### src/rtl/ram_burst_ctrl.sv
// ram_burst_ctrl: burst sequencer in front of the 1024x10 single-port RAM.
// Write bursts move words from a valid/ready producer into the RAM, read
// bursts move RAM words out to a valid/ready consumer.
// Optional build macro RAMCTL_CHECKSUM_EN adds a running checksum output.
//
// state | meaning
// ------+------------------------------------------------------------
// IDLE  | waiting for a command; cmd_ready high
// WRITE | accepting write-stream words, one RAM write pulse per word
// READ  | capturing RAM words into the rd_data output register
// DRAIN | all words captured, waiting for the last rd_data handshake
module ram_burst_ctrl #(
    parameter int ADDR_W = 10,
    parameter int DATA_W = 10
) (
    input  logic              clk,
    input  logic              reset,
    input  logic              cmd_valid,
    output logic              cmd_ready,
    input  logic              cmd_write,
    input  logic [ADDR_W-1:0] cmd_addr,
    input  logic [ADDR_W:0]   cmd_len,
    input  logic [DATA_W-1:0] wr_data,
    input  logic              wr_valid,
    output logic              wr_ready,
    output logic [DATA_W-1:0] rd_data,
    output logic              rd_valid,
    input  logic              rd_ready,
    output logic              ram_write_enable,
    output logic [ADDR_W-1:0] ram_address,
    output logic [DATA_W-1:0] ram_data_in,
    input  logic [DATA_W-1:0] ram_data_out,
    output logic              busy,
    output logic              done
`ifdef RAMCTL_CHECKSUM_EN
    ,
    output logic [DATA_W-1:0] checksum
`endif
);

    typedef enum logic [1:0] {
        IDLE  = 2'd0,
        WRITE = 2'd1,
        READ  = 2'd2,
        DRAIN = 2'd3
    } state_t;

    localparam logic [ADDR_W:0]   MAX_LEN  = {1'b1, {ADDR_W{1'b0}}};
    localparam logic [ADDR_W:0]   LEN_ONE  = {{ADDR_W{1'b0}}, 1'b1};
    localparam logic [ADDR_W-1:0] ADDR_ONE = {{(ADDR_W-1){1'b0}}, 1'b1};

    state_t            state;
    logic [ADDR_W:0]   remaining;

    logic cmd_accept;
    logic wr_accept;
    logic rd_capture;

    // Stream handshakes are decoded straight from the state so the ready
    // signals never lag a state change.
    assign cmd_ready  = (state == IDLE);
    assign busy       = (state != IDLE);
    assign wr_ready   = (state == WRITE);
    assign cmd_accept = (state == IDLE) && cmd_valid;
    assign wr_accept  = (state == WRITE) && wr_valid;
    assign rd_capture = (state == READ) && (!rd_valid || rd_ready);

    // Main sequencer: state, RAM pins, read-stream register and done pulse.
    always_ff @(posedge clk or posedge reset) begin
        if (reset) begin
            state            <= IDLE;
            remaining        <= '0;
            ram_write_enable <= 1'b0;
            ram_address      <= '0;
            ram_data_in      <= '0;
            rd_data          <= '0;
            rd_valid         <= 1'b0;
            done             <= 1'b0;
        end else begin
            done             <= 1'b0;
            ram_write_enable <= 1'b0;
            // The address moves only after a write cycle has finished, so
            // it stays stable for the whole cycle the RAM sees the pulse.
            if (ram_write_enable) begin
                ram_address <= ram_address + ADDR_ONE;
            end
            unique case (state)
                IDLE: begin
                    if (cmd_valid) begin
                        ram_address <= cmd_addr;
                        if (cmd_len == '0 || cmd_len > MAX_LEN) begin
                            remaining <= '0;
                            done      <= 1'b1;
                        end else begin
                            remaining <= cmd_len;
                            state     <= cmd_write ? WRITE : READ;
                        end
                    end
                end
                WRITE: begin
                    if (wr_valid) begin
                        ram_data_in      <= wr_data;
                        ram_write_enable <= 1'b1;
                        remaining        <= remaining - LEN_ONE;
                        if (remaining == LEN_ONE) begin
                            state <= IDLE;
                            done  <= 1'b1;
                        end
                    end
                end
                READ: begin
                    if (rd_capture) begin
                        rd_data     <= ram_data_out;
                        rd_valid    <= 1'b1;
                        ram_address <= ram_address + ADDR_ONE;
                        remaining   <= remaining - LEN_ONE;
                        if (remaining == LEN_ONE) begin
                            state <= DRAIN;
                        end
                    end
                end
                DRAIN: begin
                    if (rd_valid && rd_ready) begin
                        rd_valid <= 1'b0;
                        done     <= 1'b1;
                        state    <= IDLE;
                    end
                end
                default: state <= IDLE;
            endcase
        end
    end

`ifdef RAMCTL_CHECKSUM_EN
    // Running sum of every word written to RAM or captured for reading;
    // it is left untouched after done until the next command is taken.
    always_ff @(posedge clk or posedge reset) begin
        if (reset) begin
            checksum <= '0;
        end else if (cmd_accept) begin
            checksum <= '0;
        end else if (wr_accept) begin
            checksum <= checksum + wr_data;
        end else if (rd_capture) begin
            checksum <= checksum + ram_data_out;
        end
    end
`endif

endmodule

### config.mk
export PLATFORM = asap7
export DESIGN_NAME = ram_burst_ctrl
export DESIGN_NICKNAME = d
export VERILOG_FILES = /design/src/rtl/ram_burst_ctrl.sv
export SDC_FILE = /design/constraint.sdc
export NUM_CORES = 1
export LEC_CHECK = 0
export BUFFER_PORTS_ARGS = -buffer_cell BUFx2_ASAP7_75t_R
export CORE_ASPECT_RATIO = 0.75
export CORE_MARGIN = 2.5
export CORE_UTILIZATION = 40
export CORNER = WC
export CTS_CLUSTER_DIAMETER = 8
export DETAILED_ROUTE_END_ITERATION = 6
export MAX_ROUTING_LAYER = M5
export PLACE_DENSITY = 0.7
export SLEW_MARGIN = 30
export SYNTH_ARGS = -nofsm -noshare
export SYNTH_HDL_FRONTEND = slang
export SYNTH_SLANG_ARGS = --single-unit
### constraint.sdc
# times in ps, capacitances in fF
create_clock -name clk -period 1350 [get_ports clk]
set_clock_uncertainty 20 [all_clocks]
set_input_delay 270 -clock clk [delete_from_list [all_inputs] [get_ports clk]]
set_output_delay 270 -clock clk [all_outputs]
set_load 2 [all_outputs]
* Word level (Yosys, flattened, before mapping)
Index checks and enable logic that the tools add are counted.
Storage, ports and cells: register bits after elaboration 46, input bits 47, logic and storage cells 66
Operators by class: add/subtract/negate cells 2, $lt $le $gt $ge 1, equal/unequal tests 11, mux-type cells 29, reductions and logical operators 15
Operators with widths (number):
- 2-to-1 mux 11 bit | 4
- case mux 11 bit (3 select lines) | 1
- 2-to-1 mux 10 bit | 3
- case mux 10 bit (2 select lines) | 1
- 2-to-1 mux 2 bit | 8
- equality test 11 x 1 -> 1 bit, second input constant | 1
- greater-than comparator 11 bit, second input constant | 1
- zero test 11 bit | 1
- subtractor 11 x 1 -> 11 bit, second input constant | 1
- adder 10 x 1 -> 10 bit, second input constant | 1
- inequality test 2 bit, second input constant | 5
- 2-to-1 mux 1 bit | 9
- case mux 2 bit (4 select lines) | 1
- AND reduction 7 bit | 1
- equality test 2 bit, second input constant | 2
- inequality test 2 x 1 -> 1 bit, second input constant | 2
- AND reduction 2 bit | 2
- AND reduction 4 bit | 1
- nonzero test 2 bit | 2
- case mux 1 bit (3 select lines) | 1
- AND reduction 3 bit | 1
- nonzero test 3 bit | 1
- equality test 2 x 1 -> 1 bit, second input constant | 1
- logical AND 1 bit | 2
- other kinds (4) | 5

* Longest topological paths before layout
Gate-level depths: netlist of the first run.
depth after elaboration 5, depth in mapped cells 8, gate-level depth less buffers 5

* Least setup slack after synthesis of the first run
OpenSTA, ideal clock, no wires.
path kind input port to flip-flop, start in rd_ready, end reg remaining[6], library setup time 36.5 ps, data arrival time 516.8 ps, path slack 776.7 ps, cell stages on the path 7, buffers on the path 2, path through OAI21x1 -> NOR2x1 -> AO21x1 -> BUFx4f -> BUFx2 -> AO21x1 -> NAND2x1
Between the ends: word-level cells in the longest chain between the ends 4
Ends and longest elaborated chain:
- from (decl) | RTL line 28 | input logic rd_ready,
- logical OR 1 bit | RTL line 66 | assign rd_capture = (state == READ) && (!rd_valid || rd_ready);
- logical AND 1 bit | RTL line 66
- inequality test 2 bit (no source line)
- AND reduction 4 bit (no source line)
- to (signal assigned) | RTL line 95 | remaining <= cmd_len;
- to (signal assigned) | RTL line 104 | remaining <= remaining - LEN_ONE;
- to (signal assigned) | RTL line 116 | remaining <= remaining - LEN_ONE;
- to (decl) | RTL line 53 | logic [ADDR_W:0] remaining;
Every way passes these cells. A chain may end at the register's enable or synchronous reset.

* Final worst setup path of the first run
start reg state[0], end out wr_ready
Between the ends: word-level cells in the longest chain between the ends 1
Ends and longest elaborated chain:
- from (decl) | RTL line 52 | state_t state;
- from (signal assigned) | RTL line 96 | state <= cmd_write ? WRITE : READ;
- equality test 2 x 1 -> 1 bit | RTL line 63 | assign wr_ready = (state == WRITE);
- to (decl) | RTL line 25 | output logic wr_ready,
Every way passes these cells.

==> metrics.md, run 1 <==
| Metric | Value |
|---|---|
| Status | finished, final reports clean |
| Crit path launch type | flip-flop |
| Sequential share of power | 0.324 |
| Drt via density | between 6 and 7 |
| Overall via count from detail_route | 3,352 |
| Ordered cell list for the critical path | INVx1, AND2x2, BUFx2 |
| Leading area contributor after synthesis | DFFASRHQNx1 |
| Overall die height | between 10 and 15 µm |
| Pre-CTS setup slack | 579 ps |
| Number of H-tree branching levels | 2 |
| Power per standard cell area | 4220 nW/µm² |
| Total Negative Setup Slacks | 0 ps |
| #FFs+latches synth | 46 |
| Worst max-slew margin expressed relative to the limit | 0.418 |
| CTS tree | done |
| Largest net degree at the start of global routing | 27 |
| Number of iterations in the first detailed-routing pass | 2 |
| Switching share of power | 0.403 |
| Number of nets with antenna violations after routing | 0 |
| Total Die Area | 233 µm² |
| Maxcap violations | 0 |
| Setup-violating endpoint count in the final report | 0 |
| Die X | between 15 and 20 µm |
| Leftover overflow at the end of global routing | 0 |
| Global placement routability congestion | 0.565 |
| Clock input transition at the sequential cells of the worst setup and hold paths | around 41 ps |
| Count of instances resized after the clock tree is built | 0 |
| Effective utilization at floorplan | 0.412 |
| Area of combinational cells with multiple inputs | 20.5 µm² |
| Number of global-route vias before repair | roughly 3,000 |
| Highest fanout seen on the critical path | 12 |
| DR iter-0 viols | 79 |
| Final WL | roughly 1.0 mm |
| Reg area | 17.4 µm² |
| Max Transition Viols Final | 0 |
| Total length of routed M4 wires | 119 µm |
| Area growth from synthesis to layout | 22.4% |
| Critical Path End Type | output port |
| TritonCTS Sinks | 46 |
| Cell types occupying the most area after synthesis | DFFASRHQNx1 (42%), AO21x1 (9.0%), OA21x2 (7.3%) |
| Net load switching power | a little under 0.09 mW |
| Antenna cell count | 0 |
| Placed Instances | 489 |
| Max VDD drop | 0.000869 V |
| Share of the clock period used by the worst path after layout | 0.538 |
| Final critical delay including setup and external delays | 726 ps |
| Number of remaining DRC errors | 0 |
| Largest buffer count on any clock path | 2 |
| Design internal power | 0.129 mW |
| Setup slack after layout | 624 ps |
| Placement Rows | 32 |
| Total length of routed M3 wires | about 440 µm |
| Estimated wirelength of the detail-placed design | around 820 µm |
| Max Freq | 1380 MHz |
| Post-synth top area share | 0.416 |
| M2 wire length | 431 µm |
| Cts bufs inserted | 5 |
| Unique masters post-synth | 37 |
| Post-CTS Setup Bufs | 0 |
| Buffer type at the clock tree root | BUFx4 |
| Required arrival time at the worst endpoint | between 1000 and 1500 ps |
| Quantity of I/O buffers inserted on ports | 82 |
| Core region area | 102 µm² |
| Cell with the largest stage delay on the worst path | DFFASRHQNx1 |
| Clock latency of the later-clocked register in the worst-skew pair | 84 ps |
| Final Hold Vio Count | 0 |
| # fillers | 554 |
| Type of the setup path with the least slack | reg2out |
| Post-Syn Area per Cell | 0.133 µm² |
| Cell type group with the largest total delay on the critical path | flip-flops |
| I/O pin count | 83 |
| Transition time of the tightest slew-check pin | 186 ps |
| Total global routing track utilization | 0.0691 |
| Synth warnings | 1 |
| Post-detailed-route wirelength per cell | roughly 2.1 µm |
| Leakage power | between 400 and 500 nW |
| Post-Layout Cell Count | 497 |
| Gate count of the mapped netlist | 316 |
| RSZ-0062 raised after global routing | no |
| Combined buffer and inverter count along the critical path | 2 |
| Share of power burned in the clock network | 0.098 |
| Fraction of final layout cells sized beyond drive strength 1 | 0.353 |
| Proportion of power drawn by combinational gates | 0.578 |
| Global-route wire length before repair | about 1.6 mm |
| Part of the Yosys area used for sequential elements | 0.416 |
| Net count of the finished layout | 479 |
| Hold-fix buffers at CTS | 0 |
| Post-synthesis instance area | 41.9 µm² |
| Post-layout total power | approximately 0.22 mW |
| Signal arrival time at the worst endpoint | between 400 and 500 ps |
| Hold Crit Class | reg2reg |
| Slowest Stage Delay on Critical Path | roughly 150 ps |
Yosys cell counts (all sizes together):
library cell,number
AOI211,3
AO31,1
OR2,4
AOI22,1
NOR2,8
OAI21,9
AND4,5
OA22,2
AO21,43
OA211,2
AND3,12
AND2,8
OAI22,1
AOI221,1
AO211,1
XOR2,1
OR3,22
AO221,3
NAND2,12
DFFASRHQN,46
AO32,7
AND5,2
OA21,30
XNOR2,7
AOI21,5
OR4,6
INV,49
BUF,22
TIEHI,1
OR5,1
AO222,1
metal layers:
metal  GRT usage  part of all wire
M3        0.0910              0.42
M6             -                 0
M4        0.0261              0.11
M5        0.0179             0.050
M2         0.126              0.41
M7             -                 0
cells in the final DEF (no fill, tap or decap), types with 2 or more instances in the layout:
cell type	instances
XNOR2x2	6
INVx1	48
BUFx4	5
AO221x1	3
DFFASRHQNx1	46
AND3x1	12
BUFx8	3
NAND2x1	12
AND5x1	2
OR2x2	3
OA211x2	2
OAI21x1	9
AO32x1	7
OR3x1	22
OA22x2	2
AO21x1	43
OR4x1	5
AOI21x1	5
AND2x2	8
OA21x2	30
BUFx3	2
TIEHIx1	46
NOR2x1	8
AND4x1	5
AOI211x1	3
BUFx2	84
power groups by stage:
| stage | Sequential (mW) | Clock (mW) | Combinational (mW) |
|---|---|---|---|
| 2_1_floorplan | 0.0659 | 0 | 0.110 |
| 3_3_place_gp | 0.0708 | 0 | 0.123 |
| 3_5_place_dp | 0.0710 | 0 | 0.126 |
| 4_1_cts | 0.0700 | 0.0217 | 0.126 |
| 5_1_grt | 0.0714 | 0.0227 | 0.132 |
| 6_report | 0.0701 | 0.0213 | 0.125 |
final cells by class:
type / instances / share of cell area
Tap cell: 64 / 0.0364
Clock buffer: 8 / 0.0202
Timing Repair Buffer: 86 / 0.123
Sequential cell: 46 / 0.340
Inverter: 49 / 0.0421
Multi-Input combinational cell: 198 / 0.400
Tie cell: 46 / 0.0392
final timing paths:
check,from,end,slack (ps),cells past startpoint
setup reg to reg,state[0],remaining[4],712,7
setup / recovery,state[0],wr_ready,624,3
max in group asynchronous,reset,ram_address[7],947,3
hold reg to reg,remaining[2],remaining[2],78,1
min in group asynchronous,reset,rd_data[3],194,2
hold / removal,remaining[2],remaining[2],78,1
state kept, by name (all words and copies together) (netlist names):
signal,cells
state,2
ram_data_in,10
ram_write_enable,1
rd_data,10
rd_valid,1
remaining,11
done,1
ram_address,10
per-stage QoR:
stage / instance area, µm² / utilization / hold slack (ps)
5_1_grt: 51.3 / 0.504 / 85.5
4_1_cts: 51.3 / 0.504 / 78.7
2_1_floorplan: 43.9 / - / 69.3
3_5_place_dp: 50.3 / 0.494 / 79.0
6_report: 51.3 / 0.504 / 77.8
3_3_place_gp: 50.1 / 0.493 / 76.4
cell families (layout without fill, tap and decap cells):
logic type | after synthesis | in the layout | synth area share
other cells | 1 | 46 | 0.00104
flops | 46 | 46 | 0.416
simple gates | 80 | 80 | 0.174
buf+inv | 71 | 143 | 0.0939
compound gates | 110 | 110 | 0.284
xor+xnor | 8 | 8 | 0.0310
(Power assumes the default switching activity.)
==> run 2, diff against run 1 <==
--- a/config.mk
+++ b/config.mk
@@ -5,6 +5,7 @@
 export SDC_FILE = /design/constraint.sdc
 export NUM_CORES = 1
 export LEC_CHECK = 0
+export ABC_AREA = 1
 export BUFFER_PORTS_ARGS = -buffer_cell BUFx2_ASAP7_75t_R
 export CORE_ASPECT_RATIO = 0.75
 export CORE_MARGIN = 2.5
@@ -13,7 +14,7 @@
 export CTS_CLUSTER_DIAMETER = 8
 export DETAILED_ROUTE_END_ITERATION = 6
 export MAX_ROUTING_LAYER = M5
-export PLACE_DENSITY = 0.7
+export PLACE_DENSITY = 0.69
 export SLEW_MARGIN = 30
 export SYNTH_ARGS = -nofsm -noshare
 export SYNTH_HDL_FRONTEND = slang
==> constraint.sdc (replaced) <==
# times in ps, capacitances in fF
create_clock -name clk -period 690 [get_ports clk]
set_clock_uncertainty 20 [all_clocks]
set_input_delay 138 -clock clk [delete_from_list [all_inputs] [get_ports clk]]
set_output_delay 138 -clock clk [all_outputs]
set_load 2 [all_outputs]
==> metrics.md, run 2 <==
| Metric | Value |
|---|---|
| Status | finished, final reports clean |
| Max Transition Viols Final | 0 |
| Cts bufs inserted | 5 |
| Power per standard cell area | roughly 8300 nW/µm² |
| Crit path launch type | flip-flop |
| TritonCTS Sinks | 46 |
| Proportion of power drawn by combinational gates | 0.621 |
| Terminus of the critical flop-to-flop path | rd_data[4] |
| Drt via density | just over 6 |
| Total Die Area | 253 µm² |
| Area of combinational cells with multiple inputs | 24.9 µm² |
| Sequential share of power | 0.298 |
| CTS tree | done |
| Post-Syn Area per Cell | 0.129 µm² |
| Fraction of final layout cells sized beyond drive strength 1 | 0.294 |
| RSZ-0062 raised after global routing | no |
| Commonest cells in the netlist | INVx1 (53), AO21x1 (48), NOR2x1 (47), DFFASRHQNx1 (46), NAND2x1 (41) |
| Highest fanout seen on the critical path | 20 |
| Type of the setup path with the least slack | reg2reg |
| Number of nets with antenna violations after routing | 0 |
| Leading area contributor after synthesis | DFFASRHQNx1 |
| Post-CTS Setup Bufs | 0 |
| Slowest Stage Delay on Critical Path | between 150 and 200 ps |
| Required arrival time at the worst endpoint | ~730 ps |
| Cell type group with the largest total delay on the critical path | flip-flops |
| Most used standard cell by instance count after synthesis | INVx1 |
| Final WL | around 1.1 mm |
| Share of power burned in the clock network | 0.081 |
| Gate count of the mapped netlist | roughly 370 |
| Final Hold Vio Count | 0 |
| Leakage power | 507 nW |
| Post-detailed-route wirelength per cell | 1.87 µm |
| Cell seen most often among critical-path stages | NOR2x2 |
| Clock input transition at the sequential cells of the worst setup and hold paths | between 40 and 50 ps |
| Count of instances resized after the clock tree is built | 0 |
| Largest buffer count on any clock path | 2 |
| Cell types occupying the most area after synthesis | DFFASRHQNx1 (37%), AO21x1 (8.9%), NOR2x1 (8.7%) |
| Share of the clock period used by the worst path after layout | 0.800 |
| Part of the Yosys area used for sequential elements | 0.369 |
| Number of global-route vias before repair | around 3,300 |
| Die X | roughly 18 µm |
| Overall die height | 14.4 µm |
| DR iter-0 viols | slightly below 90 |
| Most frequent standard cell in the layout excluding fill and tap cells | BUFx2 |
| Post-synth top area share | 0.369 |
| Transition time of the tightest slew-check pin | 183 ps |
| Unique masters post-synth | 31 |
| Reg area | 17.4 µm² |
| Clock latency of the later-clocked register in the worst-skew pair | 85 ps |
| Maxcap violations | 0 |
| R2r setup slk | 138 ps |
| Number of H-tree branching levels | 2 |
| Effective utilization at floorplan | 0.412 |
| I/O pin count | 83 |
| Total Negative Setup Slacks | 0 ps |
| Worst max-slew margin expressed relative to the limit | 0.428 |
| Final critical delay including setup and external delays | 552 ps |
| Placement Rows | 34 |
| Top library cells by usage in the layout, fill and taps aside | BUFx2 (85), INVx1 (52), AO21x1 (48) |
| Synth warnings | 1 |
| Area growth from synthesis to layout | 20.3% |
| Finished Core Util | 0.496 |
| Post-synthesis instance area | about 47 µm² |
| Setup-violating endpoint count in the final report | 0 |
| Total global routing track utilization | 0.0673 |
| Area after DPL | ~56 µm² |
| Hold-fix buffers at CTS | 0 |
| # fillers | 628 |
| Buffer type at the clock tree root | BUFx4 |
| Number of remaining DRC errors | 0 |
| Max Freq | 1810 MHz |
| Antenna cell count | 0 |
| Global placement routability congestion | about 0.59 |
| Layout Cell Area excl Fill | approximately 57 µm² |
| Largest net degree at the start of global routing | 33 |
| Estimated wirelength of the detail-placed design | roughly 870 µm |
| Switching share of power | 0.460 |
| Number of iterations in the first detailed-routing pass | 4 |
| Cell with the largest stage delay on the worst path | DFFASRHQNx1 |
| Net count of the finished layout | 540 |
| Net load switching power | 0.218 mW |
| Number of flip-flops in the largest register | 11 |
| Hold Crit Class | in2async |
| Share of flip-flops with an asynchronous set or reset after synthesis | 1.00 |
| Most frequently used flop master after synthesis | DFFASRHQNx1 |
| Ordered cell list for the critical path | NOR2x2, INVx3, NOR2x2, BUFx2, NOR2x1, AO21x1 |
| Design internal power | ~0.25 mW |
| Signal arrival time at the worst endpoint | between 500 and 600 ps |
| Startpoint of the most critical register-to-register path | state[1] |
| Max VDD drop | 0.00167 V |
| Overall via count from detail_route | 3,430 |
| Leftover overflow at the end of global routing | 0 |
| Combined buffer and inverter count along the critical path | 2 |
| Biggest register | remaining |
| Critical Path End Type | flip-flop |
| Quantity of I/O buffers inserted on ports | 82 |
| Core region area | 115 µm² |
| Global-route wire length before repair | 1.69 mm |
| #FFs+latches synth | 46 |
| Worst R2R Path Depth | 6 |
## run 2: cell count changes in the layout (fill, tap and decap cells not counted), sizes merged, moves of 8 or more
cell   delta
NOR2     +44
AOI21    +17
OAI21    +12
NAND2    +33
AO21      +8
INV      +11
OA21     -22
OR3      -19
## run 2: worst register-to-register path, stage delays in order (launching register included)
cell and delay (ps):
DFFASRHQNx1 168, NOR2x2 72, INVx3 44, NOR2x2 67
BUFx2 95, NOR2x1 32, AO21x1 30
## run 2: how the worst max path moves through the flow
stage,start,endpoint,slack [ps],cells past startpoint
after floorplan,state[1],state[0],277,10
after CTS,state[1],rd_data[4],140,6
after global routing,state[1],rd_data[0],115,6
after detailed placement,state[1],rd_data[0],144,6
final,state[1],rd_data[4],138,6
after global placement,state[1],rd_data[4],159,6
## run 2: power by group through the flow
stage,Combinational (mW),Clock [mW],Sequential (mW)
2_1_floorplan,0.269,0,0.133
3_3_place_gp,0.291,0,0.142
3_5_place_dp,0.295,0,0.143
4_1_cts,0.296,0.0390,0.141
5_1_grt,0.312,0.0408,0.144
6_report,0.293,0.0382,0.141
## run 2: logic make-up (layout without fill, tap and decap cells)
| kind of cell | Yosys count | after routing | synth area share |
|---|---|---|---|
| other cells | 1 | 46 | 0.000926 |
| simple gates | 131 | 131 | 0.266 |
| compound gates | 109 | 109 | 0.240 |
| flops | 46 | 46 | 0.369 |
| buf+inv | 73 | 156 | 0.103 |
| xor+xnor | 6 | 6 | 0.0204 |
## run 2: per-stage QoR
stage               setup slack, ps  total power [mW]  hold WS, ps  cells
detailed placement              144             0.438         67.0    552
global route                    115             0.497         34.9    562
finish                          138             0.473         38.6    562
global placement                159             0.434         65.7    549
floorplan                       277             0.403         61.6    411
CTS                             140             0.476         53.5    560
## run 2: area by class of cell
class                      instances  area share
tie                               46      0.0354
clock buffer                       6      0.0126
multi-input combinational        246       0.438
sequential                        46       0.307
tap                               68      0.0349
inverter                          58      0.0488
clock inverter                     2     0.00334
timing repair buffer              90       0.120
## run 2: routing by layer
metal	share of wire	routed length, µm	track usage	vias up
M7	0	0	-	-
M2	0.38	401	0.113	1828
M3	0.41	430	0.0856	184
M5	0.066	69	0.0236	0
M4	0.14	148	0.0345	51
M1	-	-	-	1367
M6	0	0	-	0
